`src/rtl/mul_pkg.sv`:
```
// mul_pkg: shared constants, tag-width helper and operand record for the shared multiplier.
package mul_pkg;

   localparam int DEF_WIDTH = 8;
   localparam int DEF_NREQ  = 4;

   function automatic int clog2(input int n);
      clog2 = 0;
      for (int i = 0; (1 << i) < n; i++) clog2 = i + 1;
   endfunction

   typedef struct packed {
      logic [DEF_WIDTH-1:0]       a;
      logic [DEF_WIDTH-1:0]       b;
      logic                       sign;
      logic [clog2(DEF_NREQ)-1:0] id;
   } mul_op_t;

endpackage

```
`src/rtl/multiplier.sv`:
```
// multiplier: combinational WIDTH x WIDTH multiply, signed or unsigned per operation.
module multiplier #(
   parameter int WIDTH = 8
) (
   input  logic [WIDTH-1:0]   a,
   input  logic [WIDTH-1:0]   b,
   input  logic               sign,
   output logic [2*WIDTH-1:0] product
);

   logic [2*WIDTH-1:0] ax, bx;

   // Extending both operands to 2*WIDTH makes the truncated product exact for either signedness.
   assign ax      = sign ? {{WIDTH{a[WIDTH-1]}}, a} : {{WIDTH{1'b0}}, a};
   assign bx      = sign ? {{WIDTH{b[WIDTH-1]}}, b} : {{WIDTH{1'b0}}, b};
   assign product = ax * bx;

endmodule

```
`src/rtl/rr_arbiter.sv`:
```
// rr_arbiter: combinational round-robin grant, searching upward from ptr_i with wrap.
module rr_arbiter #(
   parameter int N  = 4,
   parameter int IW = 2
) (
   input  logic [N-1:0]  req_i,
   input  logic [IW-1:0] ptr_i,
   output logic [N-1:0]  gnt_o,
   output logic [IW-1:0] idx_o
);

   // Scanning from the farthest offset down lets the nearest valid requester overwrite the result.
   always_comb begin
      gnt_o = '0;
      idx_o = '0;
      for (int k = N - 1; k >= 0; k--) begin
         if (req_i[(int'(ptr_i) + k) % N]) begin
            gnt_o                             = '0;
            gnt_o[(int'(ptr_i) + k) % N]      = 1'b1;
            idx_o                             = IW'((int'(ptr_i) + k) % N);
         end
      end
   end

endmodule

```
`src/rtl/mul_arbiter.sv`:
```
// mul_arbiter: round-robin sharing of one multiplier among NREQ requesters,
// operand register -> multiplier -> result register, results tagged with requester id.
module mul_arbiter
   import mul_pkg::*;
#(
   parameter int WIDTH = DEF_WIDTH,
   parameter int NREQ  = DEF_NREQ,
   parameter int IDW   = clog2(NREQ)
) (
   input  logic                  clk,
   input  logic                  rst_n,
   input  logic [NREQ-1:0]       req_valid,
   output logic [NREQ-1:0]       req_ready,
   input  logic [NREQ*WIDTH-1:0] req_a,
   input  logic [NREQ*WIDTH-1:0] req_b,
   input  logic [NREQ-1:0]       req_sign,
   output logic                  rsp_valid,
   input  logic                  rsp_ready,
   output logic [IDW-1:0]        rsp_id,
   output logic [2*WIDTH-1:0]    rsp_product
);

   logic [NREQ-1:0]    gnt;
   logic [IDW-1:0]     gidx, rr_q, rr_d;
   logic               adv1, adv2, acc;
   logic               s1_valid_q, s1_sign_q, s2_valid_q;
   logic [WIDTH-1:0]   s1_a_q, s1_b_q;
   logic [IDW-1:0]     s1_id_q, s2_id_q;
   logic [2*WIDTH-1:0] prod, s2_product_q;

   rr_arbiter #(.N(NREQ), .IW(IDW)) u_arb (
      .req_i (req_valid),
      .ptr_i (rr_q),
      .gnt_o (gnt),
      .idx_o (gidx)
   );

   multiplier #(.WIDTH(WIDTH)) u_mul (
      .a       (s1_a_q),
      .b       (s1_b_q),
      .sign    (s1_sign_q),
      .product (prod)
   );

   assign adv2      = !s2_valid_q || rsp_ready;
   assign adv1      = !s1_valid_q || adv2;
   // Gated by rst_n so nothing looks accepted while reset is held.
   assign req_ready = gnt & {NREQ{adv1 && rst_n}};
   assign acc       = |req_ready;
   assign rr_d      = acc ? ((gidx == IDW'(NREQ - 1)) ? '0 : gidx + 1'b1) : rr_q;

   always_ff @(posedge clk) begin
      if (!rst_n) begin
         rr_q         <= '0;
         s1_valid_q   <= 1'b0;
         s1_a_q       <= '0;
         s1_b_q       <= '0;
         s1_sign_q    <= 1'b0;
         s1_id_q      <= '0;
         s2_valid_q   <= 1'b0;
         s2_product_q <= '0;
         s2_id_q      <= '0;
      end else begin
         rr_q <= rr_d;
         if (adv1) begin
            s1_valid_q <= acc;
            if (acc) begin
               s1_a_q    <= req_a[gidx*WIDTH +: WIDTH];
               s1_b_q    <= req_b[gidx*WIDTH +: WIDTH];
               s1_sign_q <= req_sign[gidx];
               s1_id_q   <= gidx;
            end
         end
         if (adv2) begin
            s2_valid_q   <= s1_valid_q;
            s2_product_q <= prod;
            s2_id_q      <= s1_id_q;
         end
      end
   end

   assign rsp_valid   = s2_valid_q;
   assign rsp_product = s2_product_q;
   assign rsp_id      = s2_id_q;

endmodule

```
`config.mk`:
```
export PLATFORM = ihp-sg13g2
export DESIGN_NAME = mul_arbiter
export DESIGN_NICKNAME = d
export VERILOG_FILES = /design/src/rtl/mul_pkg.sv /design/src/rtl/multiplier.sv /design/src/rtl/rr_arbiter.sv /design/src/rtl/mul_arbiter.sv
export SDC_FILE = /design/constraint.sdc
export NUM_CORES = 1
export LEC_CHECK = 0
export ABC_AREA = 0
export ABC_CLOCK_PERIOD_IN_PS = 9700
export BUFFER_PORTS_ARGS = -buffer_cell sg13g2_buf_4
export CORE_MARGIN = 20
export CORE_UTILIZATION = 67
export CTS_CLUSTER_SIZE = 8
export DETAILED_ROUTE_END_ITERATION = 10
export PLACE_DENSITY = 0.9
export SKIP_LAST_GASP = 1
export SLEW_MARGIN = 20
export SYNTH_ARGS = -nofsm -noshare
export SYNTH_HDL_FRONTEND = slang
export SYNTH_SLANG_ARGS = --single-unit
```
`constraint.sdc`:
```
create_clock -name clk -period 9.7 [get_ports clk]
set_input_delay 2.91 -clock clk [delete_from_list [all_inputs] [get_ports clk]]
set_output_delay 2.91 -clock clk [all_outputs]
set_load 0.03 [all_outputs]
```
==> summary.md, run 1 <==
| Metric | Value |
|---|---|
| Outcome | `complete, no violations` |
| Initial Util | `69.5%` |
| Gates resized, CTS repair | `0` |
| Sum Neg Setup Slack | `0 ns` |
| Most used cell, CP | `buf_4` |
| CP Capture Type | `output pin` |
| # DRC | `0` |
| Routed Antenna Nets | `0` |
| Vias in the first global route | `between 7,000 and 8,000` |
| Max-cap viol count | `0` |
| Yosys warning count | `1` |
| # port buffers | `97` |
| Critical-path cell list | `buf_4, inv_1, o21ai_1, a221oi_1, and2_1, buf_4` |
| RSZ-0062 raised after global routing | `no` |
| Post-DP HPWL | `about 22,000 µm` |
| Avg Cell Area, Syn | `11.5 µm²` |
| Clk_skew | `between 0.008 and 0.009 ns` |
| First-pass GRT wire length | `around 42,000 µm` |
| Cells after DPL | `between 1,000 and 1,500` |
| CP Class | `in -> out` |
| Share of layout cells above drive strength 1 | `under 10%` |
| Die height | `around 180 µm` |
| Max-slew violation count | `0` |
| Static leakage | `321 nW` |
| Final nets | `approximately 1,300` |
| CP Data Required Time | `6.79 ns` |
| Hold Crit Start | `rsp_product[11]` |
| Worst reg2reg startpoint | `s1_a_q[2]` |
| Worst hold path class | `reg -> reg` |
| Routed via count | `7,564` |
| Leading area contributor after synthesis | `dfrbpq_1` |
| Drt pass-1 iters | `5` |
| DR iter-0 viols | `about 480` |
| Total GRT Usage | `11.3%` |
| Largest net degree at the start of global routing | `9` |
| Root Buffer | `buf_4` |
| Sequential fraction of the synthesis area | `16.0%` |
| Via density | `around 6` |
| Die span in x | `roughly 180 µm` |
| Leading cell types in the layout, fill and taps excluded | `169 x nand2_1, 129 x xnor2_1, 110 x nor2_1` |
| Die area | `approximately 31,000 µm²` |
| WP data arrival | `between 3 and 4 ns` |
| GP Congestion | `0.613` |
| Crit-path max FO | `6` |
| Non-Filler Instances | `between 1,000 and 1,500` |
| Max Fclk | `about 150 MHz` |
| Yosys top cell area share | `16.0%` |
| Critical-path top delay cell | `a221oi_1` |
| Worst skew pair latency | `0.23 ns` |
| Post-CTS Setup Bufs | `0` |
| CTS tree | `done` |
| Critical Path Start Type | `input pin` |
| Measured slew at the worst slew-check pin | `roughly 0.45 ns` |
| Post-DP Area | `between 10,000 and 15,000 µm²` |
| Post-synthesis cell area | `12,600 µm²` |
| Num CTS Buffers | `9` |
| Area Overhead vs Synth | `13.3%` |
| Syn Inst Count | `1,094` |
| Worst-case reg-to-reg path depth | `21` |
| Worst Hold Depth | `2` |
| Hold Vio Cnt, Final | `0` |
| Worst setup path startpoint | `req_valid[0]` |
| H-tree depth | `3` |
| Max Root-Sink Buffers | `2` |
| Max-fanout violation count | `0` |
| Design area | `about 14,000 µm²` |
| # rows | `35` |
| Crit share post-route | `between 60% and 70%` |
| Slew margin rel. | `between 80 and 90%` |
| Ports | `98` |
| Synth Register Bits | `between 40 and 50` |
| Final Setup Violations | `0` |
| CP peak stage delay | `approximately 0.40 ns` |
| Tap cells | `0` |
| Antenna violations before repair | `0` |
| Tot Pwr | `0.627 mW` |
| Minimum clock period | `6.69 ns` |
| Fill count | `852` |
| Avg WL per Cell | `~22 µm` |
| Routed wire length | `between 20,000 and 30,000 µm` |
| # hold bufs at CTS | `0` |
| Area of the core | `approximately 18,000 µm²` |
| Worst vdd ir | `0.000917 V` |
| Most common cell after layout, fill and taps aside | `nand2_1` |
| Pwr per Cell Area | `between 40 and 50 nW/µm²` |
| Top cells by area, synth | `dfrbpq_1 16%, xnor2_1 15%, nand2_1 9.8%, a21oi_1 6.6%, nor2_1 6.3%` |
| GRT overflow | `0` |
| Netlist cell types | `36` |
| Clock transition at path regs | `about 0.050 ns` |
| CTS sink cnt | `slightly above 40` |
| # diodes | `0` |
[path summary, 6_finish.rpt]
path | end | slack (ns)
max | req_ready[3] | 3.01
min | rsp_product[11] | 0.30
max reg2reg | rsp_product[15] | 5.85
min reg2reg | rsp_product[11] | 0.30
[state kept, by name, indices dropped and copies added (netlist names)]
register / count
rr_q: 2
rsp_valid: 1
s1_sign_q: 1
rsp_product: 16
s1_a_q: 8
rsp_id: 2
s1_b_q: 8
s1_id_q: 2
s1_valid_q: 1
[stage by stage]
stage               hold WS (ns)  worst slack [ns]  util (%)
finish                     0.301              3.01      78.7
global route               0.323              2.94      78.7
floorplan                  0.278              2.97         -
global placement           0.286              3.10      77.8
detailed placement         0.289              3.03      77.8
CTS                        0.303              3.02      78.7
[cell type report]
type	count	area [µm²]	area share (%)
Multi-Input combinational cell	926	9610	67.4
Sequential cell	41	2010	14.1
Timing Repair Buffer	171	1950	13.7
Tie cell	41	298	2.09
Inverter	40	218	1.53
Clock buffer	9	131	0.917
Clock inverter	7	38.1	0.267
[metal layers]
layer | track usage (%) | vias to the layer above | wire [µm]
Metal4 | 0.495 | 4 | 1450
Metal1 | - | 3940 | -
Metal2 | 27.7 | 3345 | 12900
Metal5 | 0 | - | 40
Metal3 | 18.2 | 275 | 12200
[critical path, delay by kind of cell]
kind	cells	cell delay, ns
AO/OA/AOI/OAI	2	0.46
buffers and inverters	3	0.23
AND/OR/NAND/NOR	1	0.18
[Yosys cell counts, drive strengths merged]
cell	number
mux2	22
or3	5
and2	43
a21o	20
or4	3
o21ai	85
xor2	52
nor4	1
a22oi	16
or2	18
inv	40
nor2b	8
nand3b	8
nor2	110
buf	86
tiehi	1
nand2	171
and4	4
and3	7
dfrbpq	41
nand2b	24
mux4	3
nand3	25
nor3	32
nand4	12
xnor2	129
a21oi	93
a221oi	35
[power breakdown]
part	switching, mW	total (mW)	internal, mW
sequential	0.0139	0.268	0.254
combinational	0.159	0.278	0.119
clock	0.0442	0.0807	0.0364
[cell families after synthesis]
group | after synthesis | share of synthesized area (%)
simple gates | 471 | 31.0
compound gates | 249 | 20.4
xor+xnor | 181 | 20.9
buf+inv | 126 | 7.59
flops | 41 | 16.0
mux | 25 | 4.10
other cells | 1 | 0.0577
(Power assumes the default switching activity.)
==> run 2: changes to the inputs <==
ABC_CLOCK_PERIOD_IN_PS = 6550   (was 9700)
CORE_UTILIZATION = 62   (was 67)
PLACE_DENSITY = 0.84   (was 0.9)
clock period = 6.55 ns   (was 9.7 ns; I/O delays follow)
==> run 2 against run 1 <==
Worst setup slack worse by 1.2 ns. Clock-buffer cell count stayed put. Core utilization is 4.7 points lower. Non-clock buffer count is 2 lower. Global-route usage is 1.2 points lower. Critical path depth stayed put. Largest cell class unchanged.
==> summary.md, run 2 (synthesized netlist as in run 1, its figures left out) <==
| Metric | Value |
|---|---|
| Comb power frac | `41.3% (-3.0 points)` |
| Vias in the first global route | `7,061 (-1.6%)` |
| Clock transition at path regs | `0.03 ns (-0.02 ns)` |
| # DRC | `0 (unchanged)` |
| Slew margin rel. | `82.3% (+0.25 points)` |
| Reg-to-Reg End | `rsp_product[15]` |
| Tot Pwr | `0.987 mW (+57%)` |
| Routed Antenna Nets | `0 (unchanged)` |
| Largest net degree at the start of global routing | `9 (unchanged)` |
| GRT overflow | `0 (unchanged)` |
| # rows | `36 (+2.9%)` |
| CTS tree | `done` |
| Net Switching | `0.329 mW (+51%)` |
| Area of the core | `19,300 µm² (+6.8%)` |
| Max reg flops | `16 (unchanged)` |
| Post-DP HPWL | `21,600 µm (-1.7%)` |
| CP Class | `in -> out` |
| RSZ-0062 raised after global routing | `no` |
| Root Buffer | `buf_8` |
| # hold bufs at CTS | `0 (unchanged)` |
| Fill count | `980 (+15%)` |
| First-pass GRT wire length | `41,300 µm (-2.7%)` |
| Design area | `14,300 µm² (+0.47%)` |
| WP data arrival | `2.80 ns (-0.98 ns)` |
| Setup WS pre-CTS | `1.79 ns (-1.23 ns)` |
| Pwr per Cell Area | `68.9 nW/µm² (+57%)` |
| Net switching fraction of the power | `33.3% (-1.4 points)` |
| Die height | `182 µm (+3.1%)` |
| # diodes | `0 (unchanged)` |
| Worst hold path class | `reg -> reg` |
| Worst Hold Depth | `2 (unchanged)` |
| Area of the multi-input gates | `9610 µm² (unchanged)` |
| Hold Vio Cnt, Final | `0 (unchanged)` |
| Leading cell types in the layout, fill and taps excluded | `169 x nand2_1, 129 x xnor2_1, 110 x nor2_1` |
| Non-Filler Instances | `1,233 (-0.16%)` |
| CTS sink cnt | `41 (unchanged)` |
| DR iter-0 viols | `433 (-9.6%)` |
| Outcome | `complete, no violations` |
| Routed wire length | `25,600 µm (-3.4%)` |
| Area Overhead vs Synth | `13.8%` |
| Max-slew violation count | `0 (unchanged)` |
| Worst reg2reg startpoint | `s1_a_q[0]` |
| Reg2reg setup slack | `2.79 ns (-3.06 ns)` |
| H-tree depth | `3 (unchanged)` |
| GP Congestion | `0.597 (-2.6%)` |
| Max-cap viol count | `0 (unchanged)` |
| Crit share post-route | `between 70 and 80%` |
| Clk_skew | `0.00680 ns (-0.00198 ns)` |
| Most common cell after layout, fill and taps aside | `nand2_1` |
| Routed via count | `7,379 (-2.4%)` |
| Via density | `5.98 (-2.3%)` |
| Worst-case reg-to-reg path depth | `19 (-9.5%)` |
| Measured slew at the worst slew-check pin | `0.445 ns (-0.00630 ns)` |
| CP Capture Type | `output pin` |
| Post-CTS Setup Bufs | `0 (unchanged)` |
| Internal | `0.658 mW (+61%)` |
| Num CTS Buffers | `9 (unchanged)` |
| Avg WL per Cell | `20.8 µm (-3.3%)` |
| Worst vdd ir | `0.00151 V (+64%)` |
| Post-DP Area | `14,100 µm² (-0.10%)` |
| Crit-path max FO | `6 (unchanged)` |
| Gates resized, CTS repair | `0 (unchanged)` |
| Sum Neg Setup Slack | `0 ns (unchanged)` |
| Max-fanout violation count | `0 (unchanged)` |
| Worst setup path startpoint | `req_valid[0]` |
| Worst setup margin | `1.79 ns (-1.22 ns)` |
| Antenna violations before repair | `0 (unchanged)` |
| Cells after DPL | `1,217 (-0.16%)` |
| Die span in x | `182 µm (+3.1%)` |
| Tap cells | `0 (unchanged)` |
| Clock power share | `18.2% (+5.3 points)` |
| CP Data Required Time | `4.59 ns (-2.20 ns)` |
| Share of layout cells above drive strength 1 | `9.08% (+0.015 points)` |
| # port buffers | `97 (unchanged)` |
| Max Root-Sink Buffers | `2 (unchanged)` |
| Static leakage | `389 nW (+21%)` |
| Drt pass-1 iters | `5 (unchanged)` |
| Worst skew pair latency | `0.17 ns (-0.06 ns)` |
| Die area | `33,300 µm² (+6.2%)` |
| Minimum clock period | `approximately 4.8 ns` |
| Critical Path Start Type | `input pin` |
| CP endpoint | `req_ready[3]` |
| Final nets | `1,303 (-0.15%)` |
| Max Fclk | `between 200 and 250 MHz` |
| Flop pwr share | `40.5% (-2.3 points)` |
| Final Setup Violations | `0 (unchanged)` |
| Ports | `98 (unchanged)` |
| Total GRT Usage | `10.2% (-1.2 points)` |
| Initial Util | `65.1% (-4.4 points)` |
| Register area | `2010 µm² (unchanged)` |
[run 2: changes by cell type in the layout (fill, tap and decap cells not counted)]
cell | previous run | this run
buf_4 | 106 | 97
buf_8 | 0 | 9
buf_1 | 74 | 72
[run 2: layout make-up]
cell class	instances	area share (%)
multi-input combinational	926	67.1
sequential	41	14.0
timing repair buffer	169	13.5
tie	41	2.08
inverter	40	1.52
clock buffer	9	1.48
clock inverter	7	0.266
[run 2: through the flow]
step,hold WS (ns),utilization [%]
after floorplan,0.278,-
after global placement,0.285,72.7
after detailed placement,0.290,72.7
after CTS,0.299,74.0
after global routing,0.319,74.0
final,0.298,74.0
[run 2: layer usage]
metal   part of all wire, %  vias to the layer above  track usage [%]  wire, µm
Metal1                    -                     3938                -         -
Metal2                   49                     3220             24.0     12600
Metal3                   46                      215             17.3     11900
Metal4                  4.0                        6                0      1040
Metal5                 0.45                        -                0       116
[run 2: power by group through the flow]
stage	combinational (mW)	sequential, mW	clock (mW)
global placement	0.397	0.402	0
detailed placement	0.403	0.403	0
floorplan	0.308	0.398	0
global route	0.448	0.403	0.193
CTS	0.404	0.400	0.182
finish	0.407	0.400	0.180
[run 2: critical path, cell delays in order]
cell and delay [ns]:
buf_4 0.07, inv_1 0.05, o21ai_1 0.06, a221oi_1 0.37, and2_1 0.18, buf_4 0.11
[run 2: worst min-delay path by stage]
stage | startpoint | endpoint
after floorplan | s1_id_q[0] | rsp_id[0]
after global placement | rsp_product[8] | rsp_product[8]
after detailed placement | rsp_id[0] | rsp_id[0]
after CTS | rsp_id[0] | rsp_id[0]
after global routing | rsp_product[5] | rsp_product[5]
final | rsp_id[0] | rsp_id[0]
